===== src/rtl/uart_tx_sched.sv =====
// Round-robin scheduler that lets NREQ requesters share a single uart_tx.
// Grants one byte per frame and waits for the uart_tx busy handshake to complete.
module uart_tx_sched #(
    parameter int unsigned NREQ    = 4,
    parameter int unsigned TIMEOUT = 15
) (
    input  logic                    CLOCK_TX,
    input  logic                    RESET,
    input  logic [NREQ-1:0]         REQ,
    input  logic [8*NREQ-1:0]       REQ_DATA,
    output logic [NREQ-1:0]         GNT,
    output logic                    SEND,
    output logic [7:0]              TX_DATA,
    input  logic                    NINTO,
    output logic                    BUSY,
    output logic [$clog2(NREQ)-1:0] LAST_GNT,
    output logic                    ERR
);

    localparam int unsigned IDX_W  = $clog2(NREQ);
    localparam int unsigned BYTE_W = 8;
    localparam int unsigned CNT_W  = 4;

    typedef enum logic [1:0] {
        ST_IDLE      = 2'd0,
        ST_WAIT_BUSY = 2'd1,
        ST_WAIT_DONE = 2'd2
    } state_e;

    state_e              state_q, state_d;
    logic [NREQ-1:0]     gnt_q, gnt_d;
    logic                send_q, send_d;
    logic [BYTE_W-1:0]   tx_data_q, tx_data_d;
    logic                busy_q, busy_d;
    logic [IDX_W-1:0]    last_gnt_q, last_gnt_d;
    logic                err_q, err_d;
    logic [CNT_W-1:0]    cnt_q, cnt_d;

    logic [BYTE_W-1:0]   req_byte [NREQ];
    logic                win_found;
    logic [IDX_W-1:0]    win_idx;
    logic [IDX_W-1:0]    cand;
    logic                grant_ok;
    logic                timed_out;

    // Split the flat data bus into one byte per requester.
    always_comb begin
        for (int unsigned i = 0; i < NREQ; i++) begin
            req_byte[i] = REQ_DATA[BYTE_W*i +: BYTE_W];
        end
    end

    // Round-robin search starting just after the most recent winner.
    always_comb begin
        win_found = 1'b0;
        win_idx   = '0;
        cand      = '0;
        for (int unsigned i = 1; i <= NREQ; i++) begin
            cand = IDX_W'((32'(last_gnt_q) + i) % NREQ);
            if (!win_found && REQ[cand]) begin
                win_found = 1'b1;
                win_idx   = cand;
            end
        end
    end

    // uart_tx still reporting busy in IDLE means its previous frame has not ended.
    assign grant_ok  = win_found && !NINTO;
    assign timed_out = (cnt_q == CNT_W'(TIMEOUT)) && !NINTO;

    // State register.
    always_ff @(posedge CLOCK_TX) begin
        if (RESET) begin
            state_q <= ST_IDLE;
        end else begin
            state_q <= state_d;
        end
    end

    // Next-state logic.
    always_comb begin
        state_d = state_q;
        unique case (state_q)
            ST_IDLE: begin
                if (grant_ok) begin
                    state_d = ST_WAIT_BUSY;
                end
            end
            ST_WAIT_BUSY: begin
                if (NINTO) begin
                    state_d = ST_WAIT_DONE;
                end else if (timed_out) begin
                    state_d = ST_IDLE;
                end
            end
            ST_WAIT_DONE: begin
                if (!NINTO) begin
                    state_d = ST_IDLE;
                end
            end
            default: state_d = ST_IDLE;
        endcase
    end

    // Output logic; grant and start strobes default low so they last one cycle.
    always_comb begin
        gnt_d      = '0;
        send_d     = 1'b0;
        err_d      = 1'b0;
        tx_data_d  = tx_data_q;
        last_gnt_d = last_gnt_q;
        cnt_d      = cnt_q;
        busy_d     = (state_d != ST_IDLE);
        unique case (state_q)
            ST_IDLE: begin
                if (grant_ok) begin
                    gnt_d      = NREQ'(1) << win_idx;
                    send_d     = 1'b1;
                    tx_data_d  = req_byte[win_idx];
                    last_gnt_d = win_idx;
                    cnt_d      = '0;
                end
            end
            ST_WAIT_BUSY: begin
                if (timed_out) begin
                    err_d = 1'b1;
                end else if (!NINTO && (cnt_q != '1)) begin
                    cnt_d = cnt_q + CNT_W'(1);
                end
            end
            ST_WAIT_DONE: begin
                cnt_d = cnt_q;
            end
            default: begin
                cnt_d = '0;
            end
        endcase
    end

    // Output and counter registers; a timed-out requester keeps LAST_GNT and loses its turn.
    always_ff @(posedge CLOCK_TX) begin
        if (RESET) begin
            gnt_q      <= '0;
            send_q     <= 1'b0;
            tx_data_q  <= '0;
            busy_q     <= 1'b0;
            last_gnt_q <= IDX_W'(NREQ - 1);
            err_q      <= 1'b0;
            cnt_q      <= '0;
        end else begin
            gnt_q      <= gnt_d;
            send_q     <= send_d;
            tx_data_q  <= tx_data_d;
            busy_q     <= busy_d;
            last_gnt_q <= last_gnt_d;
            err_q      <= err_d;
            cnt_q      <= cnt_d;
        end
    end

    assign GNT      = gnt_q;
    assign SEND     = send_q;
    assign TX_DATA  = tx_data_q;
    assign BUSY     = busy_q;
    assign LAST_GNT = last_gnt_q;
    assign ERR      = err_q;

endmodule


===== config.mk =====
export PLATFORM = asap7
export DESIGN_NAME = uart_tx_sched
export DESIGN_NICKNAME = d
export VERILOG_FILES = /design/src/rtl/uart_tx_sched.sv
export SDC_FILE = /design/constraint.sdc
export NUM_CORES = 1
export LEC_CHECK = 0
export ABC_AREA = 1
export BUFFER_PORTS_ARGS = -buffer_cell BUFx2_ASAP7_75t_R
export CORE_ASPECT_RATIO = 1.75
export CORE_UTILIZATION = 50
export CORNER = BC
export CTS_BUF_LIST = BUFx16f_ASAP7_75t_R
export CTS_CLUSTER_SIZE = 10
export DETAILED_ROUTE_END_ITERATION = 6
export PLACE_DENSITY = 0.84
export SKIP_CTS_REPAIR_TIMING = 1
export SYNTH_ARGS = -nofsm -noshare
export SYNTH_HDL_FRONTEND = slang
export SYNTH_SLANG_ARGS = --single-unit

===== constraint.sdc =====
# times in ps, capacitances in fF
create_clock -name CLOCK_TX -period 370 [get_ports CLOCK_TX]
set_input_delay 74 -clock CLOCK_TX [delete_from_list [all_inputs] [get_ports CLOCK_TX]]
set_output_delay 74 -clock CLOCK_TX [all_outputs]
set_load 1 [all_outputs]

==> Yosys cells after proc, flatten, opt, wreduce, memory -nomap -nowiden <==
Cells that the tools add are included.
{ "totals": {"mem_bits_rw": 0, "in_bits": 39, "word_cells": 78, "rom_bits": 0, "regBits": 23, "output_inout_bits": 17, "latch_bits": 0, "memories": 0} }
{ "op_classes": {"magnitude_cmp": 5, "reduce_logical": 17, "eq_ne": 7, "bitwise_logic": 5, "mux": 30, "div": 0, "multipliers": 0, "shift": 1, "n_addsub": 5} }
{ "op_table": {"columns": ["cell", "n"], "rows": [
  ["8-bit binary-select mux with 2-bit select", 1],
  ["2-bit 2-to-1 mux", 8],
  ["8-bit 2-to-1 mux", 2],
  ["2-bit by 3-bit less-than comparator with 1-bit output (second input constant)", 4],
  ["4-bit 2-to-1 mux", 3],
  ["4-bit one-hot mux with 3 select lines", 1],
  ["1-bit 2-to-1 mux", 10],
  ["1-bit binary-select mux with 2-bit select", 4],
  ["1-bit logical AND", 6],
  ["2-bit inequality test (second input constant)", 3],
  ["2-bit one-hot mux with 3 select lines", 1],
  ["2-bit by 1-bit adder with 2-bit output (second input constant)", 2],
  ["2-bit adder (second input constant)", 2],
  ["4-bit by 1-bit adder with 4-bit output (second input constant)", 1],
  ["4-bit equality test (second input constant)", 1],
  ["1-bit zero test", 4],
  ["4-bit inequality test (second input constant)", 1],
  ["1-bit inverter", 4],
  ["4-bit AND reduction", 1],
  ["2-bit OR reduction", 2],
  ["1-bit by 2-bit << shifter with 4-bit output (first input constant)", 1],
  ["3-bit >= comparator (second input constant)", 1],
  ["2-bit inverter with 3-bit output", 1],
  ["3-bit OR reduction", 1],
  ["5 further kinds", 5]
]} }

==> Depth between registers and ports, before layout <==
Gate-level depths: netlist (run 1).
{ "logic_depth": {"ltp_word": 17, "mapped_depth": 14, "mapped_depth_nobuf": 12} }

==> Worst setup path before layout (run 1) <==
OpenSTA, ideal clock, no wires.
{ "synth_timing": {"path_kind": "input to register", "from": "in REQ[1]", "to": "reg tx_data_q[3], in the netlist TX_DATA[3]", "path_buffers": 1, "path_slack_ps": 115.9, "required_ps": 354.9, "arrival_time_ps": 239.1, "setup_ps": 15.1, "cell_stages": 12, "cell_sequence": "INVx1 -> NAND2x1 -> NAND2x1 -> NAND2x1 -> OAI21x1 -> NAND2x1 -> NAND2x2 -> NAND2x2 -> BUFx6f -> AND2x4 -> NOR2x1 -> OAI21x1"} }
{ "synth_between": {"elab_chain_len": 16, "elab_cells_between_ends": 28, "cone_classes": "19 x mux; 1 x bitwise; 8 x reduce/logical"} }
{ "synth_rtl": {"columns": ["element", "line", "source"], "rows": [
  ["from (decl)", "9", "input logic [NREQ-1:0] REQ,"],
  ["1-bit binary-select mux with 2-bit select", "60", "if (!win_found && REQ[cand]) begin"],
  ["1-bit 2-to-1 mux (implied by the code)", "60", null],
  ["1-bit 2-to-1 mux", "60", null],
  ["1-bit zero test", "60", null],
  ["1-bit logical AND", "60", null],
  ["1-bit 2-to-1 mux", "60", null],
  ["1-bit zero test", "60", null],
  ["1-bit logical AND", "60", null],
  ["1-bit 2-to-1 mux", "60", null],
  ["1-bit zero test", "60", null],
  ["1-bit logical AND", "60", null],
  ["2-bit 2-to-1 mux", "60", null],
  ["2-bit inverter with 3-bit output (implied by the code)", "119", "tx_data_d = req_byte[win_idx];"],
  ["8-bit binary-select mux with 2-bit select", "119", null],
  ["8-bit 2-to-1 mux (implied by the code) (2 in series)", "119", null],
  ["to (signal assigned)", "153", "tx_data_q <= tx_data_d;"],
  ["to (decl)", "33", "logic [BYTE_W-1:0] tx_data_q, tx_data_d;"]
]} }
Several ways; a longest one is shown, not always the timed one. The select of a mux whose other input is x is not followed.
A chain may end at the register's enable or synchronous reset.

==> Worst setup path after layout (run 1) <==
{ "layout_timing": {"from": "reg last_gnt_q[0], in the netlist LAST_GNT[0]", "to": "reg tx_data_q[1], in the netlist TX_DATA[1]"} }
{ "layout_between": {"elab_chain_len": 17, "elab_cells_between_ends": 32, "cone_classes": "4 x add/sub; 19 x mux; 1 x bitwise; 8 x reduce/logical"} }
{ "layout_rtl": {"columns": ["element", "line", "source"], "rows": [
  ["from (decl)", "35", "logic [IDX_W-1:0] last_gnt_q, last_gnt_d;"],
  ["from (signal assigned)", "147", "last_gnt_q <= IDX_W'(NREQ - 1);"],
  ["from (signal assigned)", "155", "last_gnt_q <= last_gnt_d;"],
  ["2-bit by 1-bit adder with 2-bit output", "59", "cand = IDX_W'((32'(last_gnt_q) + i) % NREQ);"],
  ["1-bit binary-select mux with 2-bit select", "60", null],
  ["1-bit 2-to-1 mux (implied by the code)", "60", null],
  ["1-bit 2-to-1 mux", "60", null],
  ["1-bit zero test", "60", null],
  ["1-bit logical AND", "60", null],
  ["1-bit 2-to-1 mux", "60", null],
  ["1-bit zero test", "60", null],
  ["1-bit logical AND", "60", null],
  ["1-bit 2-to-1 mux", "60", null],
  ["1-bit zero test", "60", null],
  ["1-bit logical AND", "60", null],
  ["2-bit 2-to-1 mux", "60", null],
  ["2-bit inverter with 3-bit output (implied by the code)", "119", null],
  ["8-bit binary-select mux with 2-bit select", "119", null],
  ["8-bit 2-to-1 mux (implied by the code) (2 in series)", "119", null]
]} }
Several ways; a longest one is shown, not always the timed one. The select of a mux whose other input is x is not followed.

==> results.toml, run 1 <==
[finish]
n_antenna_cell = 0
layout_commonest_cell = "BUFx2"
final_nets = 334
layout_common_cells = "BUFx2, INVx1, NAND2x1"
fin_util_pct = 62.95
fillerInstances = 300
final_area_um2 = 34.37
drive_above_1_share_pct = 33.33
multiInputGateArea_um2 = 18.33
final_cell_count_no_fill = 366
syn_to_final_growth_pct = 21.81
register_area_um2 = 6.707

[route]
drcViolationCount = 0
routed_wl_um = 495
via_count = 1959
top_layer = "M5"
dr_wl_m4_um = 34
first_pass_iters = 2
viasPerCell = 5.352
m2_length_um = 162
wl_per_cell_um = 1.352
m3WireLength_um = 272
postRouteAntennaNets = 0
drtIter0Drc = 39

[place]
port_buffers = 55
gp_congestion = 0.5127
hpwl_um = 430.7
pre_cts_ws_ps = 64.59
dp_cells = 362
place_area_um2 = 33.34

[clock_tree]
cts.sinks = 23
cts_max_level = 1
clk_path_buf_depth = 2
clk_latency_ps = 28
cts.clk_slew.worst_paths_ps = 9
cts_root_buf = "BUFx16f"
cts_tree = "done"
cts_buffers = 3

[power]
power_mw = 0.6097
netSwitchingFraction_pct = 45.73
leakagePower_nw = 21.07
ir_worst_vdd_v = 0.01039
internal_power_mw = 0.3308
clockPowerShare_pct = 18.1
switching_power_mw = 0.2788
power_density_nw_per_um2 = 17740
p_comb_share_pct = 59.9
seqPwrFrac_pct = 22.0

[floorplanning]
start_util_pct = 51.68
die_area_um2 = 91.65
ioPinCount = 56
dieHeight_um = 11.94
core-area_um2 = 54.59
fp-row-count = 36
die_x_um = 7.678

[setup_path]
reg2reg_from = "LAST_GNT[0]$_SDFFE_PP1P_"
endpoint = "TX_DATA[1]$_SDFFE_PP0P_"
worstSetupEndpointType = "register"
path_class = "register to register"
r2r-end = "TX_DATA[1]$_SDFFE_PP0P_"
arrival_ps = 317
critPathLaunch = "LAST_GNT[0]$_SDFFE_PP1P_"
cpPeakStageDelay_ps = 59
reg2regPathDepth = 11
crit_slowest_cell = "DFFHQNx1"
cp_max_fo = 23
reg2reg_setup_slack_ps = 72
crit_required_ps = 389
setup.worst_path.start_class = "register"
crit_path_cell_trace = "BUFx3 -> AND2x2 -> NOR2x1 -> NAND2x1 -> OAI21x1 -> NAND2x1 -> NAND2x2 -> NAND2x2 -> AND2x2 -> NOR2x1 -> OAI21x1"

[flow_run]
cap_violations = 0

[global_route]
grt_overflow = 0
grt_max_degree = 24
grt_pass1_vias = 2035
grt_usage_pct = 7.179
grt_pass1_wl_um = 851

[logic_synthesis]
synth.largest_area_cell = "DFFHQNx1"
avgSynthCellArea_um2 = 0.1166
synth_comb_area_leader = "simple AND/OR/NAND/NOR gates"
ys_seq_area_share_pct = 23.77
synthAdderAreaFrac_pct = 0
yosys_warnings = 1
netlist_area_um2 = 28.21
yosysTopAreaCellShare_pct = 23.77
syn-num-nets = 281
async_flop_share_pct = 0
synth_compound_area_share_pct = 25.01
synthFlopType = "DFFHQNx1"
synth-seq-cells = 23
synthSimpleGateAreaFrac_pct = 37.67
synth-xor-area-share_pct = 2.274
yosys-top-cells-area = "DFFHQNx1, OAI21x1, NAND2x1"
ys_types = 30
syn_inst = 242

[sta]
finalHoldViolCount = 0
skew_ps = 0.9137
slew_headroom_pct = 72.12
finalCriticalPeriod_ps = 298.0
worstMarginPinSlew_ps = 89.21
worst_slack_ps = 72.05
setup_viol = 0
min_period_over_period_pct = 80.53
max_freq_mhz = 3356
holdWs_ps = 36.50
slew_viol_final = 0
tns_ps = 0
rsz0062_at_grt = "no"

[worst_hold_path]
whs_path_depth = 1
hold_path_class = "register to register"

[run_status]
status = "finished, final reports clean"
## cells by family after synthesis
kind of cell,after synthesis
XOR/XNOR,4
flip-flops,23
AO/OA/AOI/OAI,62
AND/OR/NAND/NOR,100
buffers and inverters,53
## Yosys cell counts, drive strengths merged, types with 2 or more instances
| library cell | instances |
|---|---|
| NAND2 | 40 |
| NAND3 | 8 |
| BUF | 8 |
| OR2 | 2 |
| OA21 | 2 |
| AOI22 | 2 |
| NOR2 | 31 |
| OAI21 | 32 |
| INV | 45 |
| XOR2 | 3 |
| AOI21 | 19 |
| AO21 | 7 |
| AND3 | 3 |
| AND2 | 13 |
| DFFHQN | 23 |
## routing by layer
| layer | vias up | track usage, % |
|---|---|---|
| M1 | 856 | - |
| M2 | 995 | 13.00 |
| M3 | 83 | 16.34 |
| M4 | 25 | 2.081 |
| M5 | 0 | 3.151 |
| M6 | 0 | 0 |
| M7 | - | 0 |
## power groups by stage
stage	sequential, mW	combinational [mW]	clock [mW]
after floorplan	0.130	0.345	0
after global placement	0.137	0.364	0
after detailed placement	0.137	0.367	0
after CTS	0.134	0.368	0.111
after global routing	0.135	0.384	0.114
final	0.134	0.365	0.110
## cell type report
type,instances,share of cell area [%]
tap,72,6.109
inverter,45,6.152
clock inverter,1,0.1697
multi-input combinational,166,53.33
clock buffer,3,2.800
timing repair buffer,56,11.92
sequential,23,19.52
## critical path: cells and delay by family (launching register included)
kind / cells / cell delay [ps]
flops: 1 / 59
buf+inv: 1 / 33
simple gates: 8 / 165
compound gates: 2 / 23
## how the worst min path moves through the flow
stage                                from                     to  slack (ps)
global placement    cnt_q[3]$_SDFFE_PP0P_  cnt_q[3]$_SDFFE_PP0P_          36
finish              cnt_q[3]$_SDFFE_PP0P_  cnt_q[3]$_SDFFE_PP0P_          37
CTS                 cnt_q[3]$_SDFFE_PP0P_  cnt_q[3]$_SDFFE_PP0P_          37
floorplan           cnt_q[3]$_SDFFE_PP0P_  cnt_q[3]$_SDFFE_PP0P_          35
global route        cnt_q[3]$_SDFFE_PP0P_  cnt_q[3]$_SDFFE_PP0P_          38
detailed placement  cnt_q[3]$_SDFFE_PP0P_  cnt_q[3]$_SDFFE_PP0P_          37
## registers in the layout (all words and copies together), names as in the netlist
name      flops
GNT           4
BUSY          1
LAST_GNT      2
SEND          1
state_q       2
ERR           1
cnt_q         4
TX_DATA       8
(Power assumes the default switching activity.)
==> run 2: changes to the inputs <==
Clock period 370 ps to 305 ps, I/O delays scaled along.
==> run 2 against run 1 <==
  * Global-route usage is 0.15 points higher
  * Setup slack worse by 40 ps
  * Register-to-register slack got worse by 40 ps
  * Clock-buffer cell count is the same
  * Critical endpoint is now cnt_q[3]$_SDFFE_PP0P_
  * Largest power group unchanged
==> results.toml, run 2 (synthesized netlist as in run 1, its figures left out) <==
[route]
drtIter0Drc = 28
wl_per_cell_um = 1.337
postRouteAntennaNets = 0
via_count = 1976
drcViolationCount = 0
first_pass_iters = 2
viasPerCell = 5.283
routed_wl_um = 500

[place]
port_buffers = 55
pre_cts_ws_ps = 24.37
hpwl_um = 439.4
gp_congestion = 0.5217
place_area_um2 = 34.16

[setup_path]
critPathTopFamily = "simple AND/OR/NAND/NOR gates"
arrival_ps = 292
crit_required_ps = 324
crit_slowest_cell = "DFFHQNx1"
critPathLaunch = "LAST_GNT[0]$_SDFFE_PP1P_"
worstSetupEndpointType = "register"
reg2reg_setup_slack_ps = 32
cp.depth = 11
cpPeakStageDelay_ps = 54
reg2reg_from = "LAST_GNT[0]$_SDFFE_PP1P_"
cp_max_fo = 12
worst-path-buf-inv = 3
setup.worst_path.start_class = "register"
reg2regPathDepth = 11
path_class = "register to register"
crit_path_cell_trace = "BUFx6f -> AND2x2 -> NOR2x1 -> NAND2x1 -> NOR2x1 -> OR4x1 -> BUFx3 -> NAND2x2 -> AND2x2 -> INVx1 -> AOI21x1"

[flow_run]
cap_violations = 0

[global_route]
grt_max_degree = 13
grt_pass1_wl_um = 880
grt_pass1_vias = 2135
grt_overflow = 0
grt_usage_pct = 7.325

[clock_tree]
cts.sinks = 23
cts_root_buf = "BUFx16f"
cts_buffers = 3
cts_tree = "done"
clk_path_buf_depth = 2
cts.clk_slew.worst_paths_ps = 9
clk_latency_ps = 29
cts_max_level = 1

[finish]
final_nets = 342
fillerInstances = 305
layout_commonest_cell = "BUFx2"
multiInputGateArea_um2 = 18.33
final_area_um2 = 35.17
syn_to_final_growth_pct = 24.65
largest_reg_flops = 8
register_area_um2 = 6.707
layout_common_cells = "BUFx2, INVx1, NAND2x1"
n_antenna_cell = 0
drive_above_1_share_pct = 34.77

[power]
ir_worst_vdd_v = 0.01125
leakagePower_nw = 21.88
power_density_nw_per_um2 = 21830

[sta]
finalHoldViolCount = 0
slew_viol_final = 0
tns_ps = 0
setup_viol = 0
holdWs_ps = 36.57
worstMarginPinSlew_ps = 62.51
skew_ps = 1.642
rsz0062_at_grt = "no"
max_freq_mhz = 3660
worst_slack_ps = 31.80
finalCriticalPeriod_ps = 273.2
slew_headroom_pct = 80.47
min_period_over_period_pct = 89.57

[floorplanning]
core-area_um2 = 54.59
start_util_pct = 51.68
die_x_um = 7.678
fp-row-count = 36
ioPinCount = 56
die_area_um2 = 91.65
dieHeight_um = 11.94

[worst_hold_path]
hold_path_class = "register to register"
whs_path_depth = 1
worstHoldStart = "cnt_q[3]$_SDFFE_PP0P_"

[run_status]
status = "finished, final reports clean"
[run 2: cell types whose count changed in the layout (fill, tap and decap cells not counted)]
cell | previous run | this run
BUFx6f | 0 | 2
BUFx3 | 1 | 7
INVx2 | 4 | 3
INVx1 | 40 | 41
[run 2: stage by stage]
step / total power [mW] / utilization (%) / std cells
final: 0.7678 / 64.42 / 374
after global placement: 0.6378 / 62.58 / 370
after CTS: 0.7725 / 64.42 / 374
after detailed placement: 0.6401 / 62.58 / 370
after floorplan: 0.5761 / - / 242
after global routing: 0.7963 / 64.42 / 374
[run 2: area by class of cell]
class	count	area share [%]
Clock buffer	3	2.736
Clock inverter	1	0.1244
Inverter	45	6.012
Multi-Input combinational cell	166	52.11
Sequential cell	23	19.07
Tap cell	72	5.970
Timing Repair Buffer	64	13.97
[run 2: worst paths after layout]
check | endpoint
setup / recovery | cnt_q[3]$_SDFFE_PP0P_
hold / removal | cnt_q[3]$_SDFFE_PP0P_
setup reg to reg | cnt_q[3]$_SDFFE_PP0P_
hold reg to reg | cnt_q[3]$_SDFFE_PP0P_
[run 2: per-layer routing]
| metal | vias to the layer above | part of all wire [%] | GRT usage [%] | routed length, um |
|---|---|---|---|---|
| M6 | 0 | 0 | 0 | 0 |
| M5 | 0 | 5.4 | 3.059 | 27 |
| M2 | 1001 | 32 | 12.36 | 159 |
| M1 | 872 | - | - | - |
| M4 | 25 | 7.8 | 2.715 | 39 |
| M3 | 78 | 55 | 17.08 | 273 |
| M7 | - | 0 | 0 | 0 |
[run 2: where the power goes]
group | internal, mW | leakage (nW) | switching [mW] | total (mW)
clock | 0.0906 | 0.995 | 0.0419 | 0.133
sequential | 0.148 | 3.69 | 0.0145 | 0.163
combinational | 0.184 | 17.2 | 0.288 | 0.472
total | 0.423 | 21.9 | 0.345 | 0.768
[run 2: worst reg2reg max path, delay by kind of cell (launching register included)]
kind / cells / stage delay (ps)
AOI/OAI and AO/OA: 1 / 8
buffers and inverters: 3 / 56
DFF: 1 / 54
and+or+nand+nor: 7 / 145
==> run 3: changes to the inputs <==
Settings changed: PLACE_DENSITY 0.84 to default, PLACE_DENSITY_LB_ADDON from default to 0.2.
==> run 3 against run 2 <==
  * First-iteration DRC count decreased by 39%
  * Clock skew is 0.055 ps higher
  * Routed wire length is 1.6% lower
  * Critical path depth fell by 1
  * Design area is 1.5% lower
  * Sequential share of layout area grew 0.30 points
  * Clock power is essentially flat
  * Core utilization shrank 0.99 points
  * Non-clock buffer count is 5 lower
  * Fmax is 1.3% lower
  * Critical endpoint is now LAST_GNT[1]$_SDFFE_PP1P_
  * Largest power group unchanged
  * Highest routed layer unchanged
==> results.toml, run 3 (synthesized netlist as in run 1, its figures left out) <==
[route]
drcViolationCount = 0
m2_length_um = 161
via_count = 2023
postRouteAntennaNets = 0
top_layer = "M5"
routed_wl_um = 492
viasPerCell = 5.482
drtIter0Drc = 17
m3WireLength_um = 259
first_pass_iters = 3
dr_wl_m4_um = 35
wl_per_cell_um = 1.333

[finish]
final_cell_count_no_fill = 369
layout_common_cells = "BUFx2, INVx1, NAND2x1"
largest_reg_flops = 8
fin_util_pct = 63.43
final_nets = 337
fillerInstances = 324
n_antenna_cell = 0
drive_above_1_share_pct = 34.01
layout_commonest_cell = "BUFx2"
syn_to_final_growth_pct = 22.74

[setup_path]
arrival_ps = 301
reg2reg_from = "LAST_GNT[0]$_SDFFE_PP1P_"
cp_max_fo = 15
setup.worst_path.start_class = "register"
crit_slowest_cell = "DFFHQNx1"
cpPeakStageDelay_ps = 49
crit_path_cell_trace = "BUFx3 -> NAND2x1 -> NAND2x1 -> NAND2x1 -> NOR2x1 -> OR4x1 -> BUFx3 -> NOR2x2 -> NAND2x1 -> OA21x2"
worstSetupEndpointType = "register"
path_class = "register to register"
cpMostUsedCell = "NAND2x1"
crit_required_ps = 330
critPathLaunch = "LAST_GNT[0]$_SDFFE_PP1P_"

[sta]
min_period_over_period_pct = 90.73
skew_ps = 1.696
tns_ps = 0
setup_viol = 0
slew_viol_final = 0
max_freq_mhz = 3614
holdWs_ps = 37.06
finalHoldViolCount = 0
slew_headroom_pct = 71.00
rsz0062_at_grt = "no"
worstMarginPinSlew_ps = 92.80
finalCriticalPeriod_ps = 276.7

[global_route]
grt_max_degree = 24
grt_overflow = 0
grt_usage_pct = 7.040
grt_pass1_wl_um = 840
grt_pass1_vias = 2124

[place]
hpwl_um = 417.9
port_buffers = 55
gp_congestion = 0.5032
dp_cells = 365

[floorplanning]
dieHeight_um = 11.94
die_area_um2 = 91.65
start_util_pct = 51.68
die_x_um = 7.678
ioPinCount = 56
fp-row-count = 36
core-area_um2 = 54.59

[worst_hold_path]
worstHoldStart = "cnt_q[3]$_SDFFE_PP0P_"
hold_path_class = "register to register"

[flow_run]
cap_violations = 0

[clock_tree]
clk_latency_ps = 29
clk_path_buf_depth = 2
cts.clk_slew.worst_paths_ps = 9
cts.sinks = 23
cts_root_buf = "BUFx16f"
cts_tree = "done"
cts_buffers = 3
cts_max_level = 1

[power]
leakagePower_nw = 21.31
power_density_nw_per_um2 = 21680
ir_worst_vdd_v = 0.008999
power_mw = 0.7508

[run_status]
status = "finished, final reports clean"
run 3: cell count changes in the layout (fill, tap and decap cells not counted):
cell	change
BUFx3	-3
BUFx6f	-2
INVx1	-1
INVx2	+1
run 3: final timing paths:
path                         endpoint  slack (ps)  cells after the start
max          LAST_GNT[1]$_SDFFE_PP1P_          28                     10
min             cnt_q[3]$_SDFFE_PP0P_          37                      1
max reg2reg  LAST_GNT[1]$_SDFFE_PP1P_          28                     10
min reg2reg     cnt_q[3]$_SDFFE_PP0P_          37                      1
run 3: worst max-delay path: cells and delay by family (launching register included):
| kind | cells | cell delay (ps) |
|---|---|---|
| buffers and inverters | 2 | 56 |
| AND/OR/NAND/NOR | 7 | 147 |
| AO/OA/AOI/OAI | 1 | 17 |
| flip-flops | 1 | 49 |
run 3: cell type report:
class | count | area (um^2) | area share, %
clock buffer | 3 | 0.9623 | 2.779
clock inverter | 1 | 0.05832 | 0.1684
inverter | 45 | 2.114 | 6.105
multi-input combinational | 166 | 18.33 | 52.93
sequential | 23 | 6.707 | 19.37
tap | 72 | 2.100 | 6.063
timing repair buffer | 59 | 4.359 | 12.59
run 3: metrics by stage:
step	area [um^2]	setup slack, ps
2_1_floorplan	28.21	63.87
3_3_place_gp	33.61	24.46
3_5_place_dp	33.61	24.38
4_1_cts	34.63	26.84
5_1_grt	34.63	17.06
6_report	34.63	28.27
run 3: power by group:
group          internal, mW  leakage, nW  total (mW)  switching (mW)
combinational         0.169         16.6       0.453           0.284
sequential            0.148         3.69       0.161          0.0131
clock                0.0909         1.01       0.136          0.0453
run 3: metal layers:
metal  vias up  GRT usage (%)
M1         862              -
M2        1052          12.16
M3          74          15.69
M4          35          3.032
M5           0          3.196
M6           0              0
M7           -              0
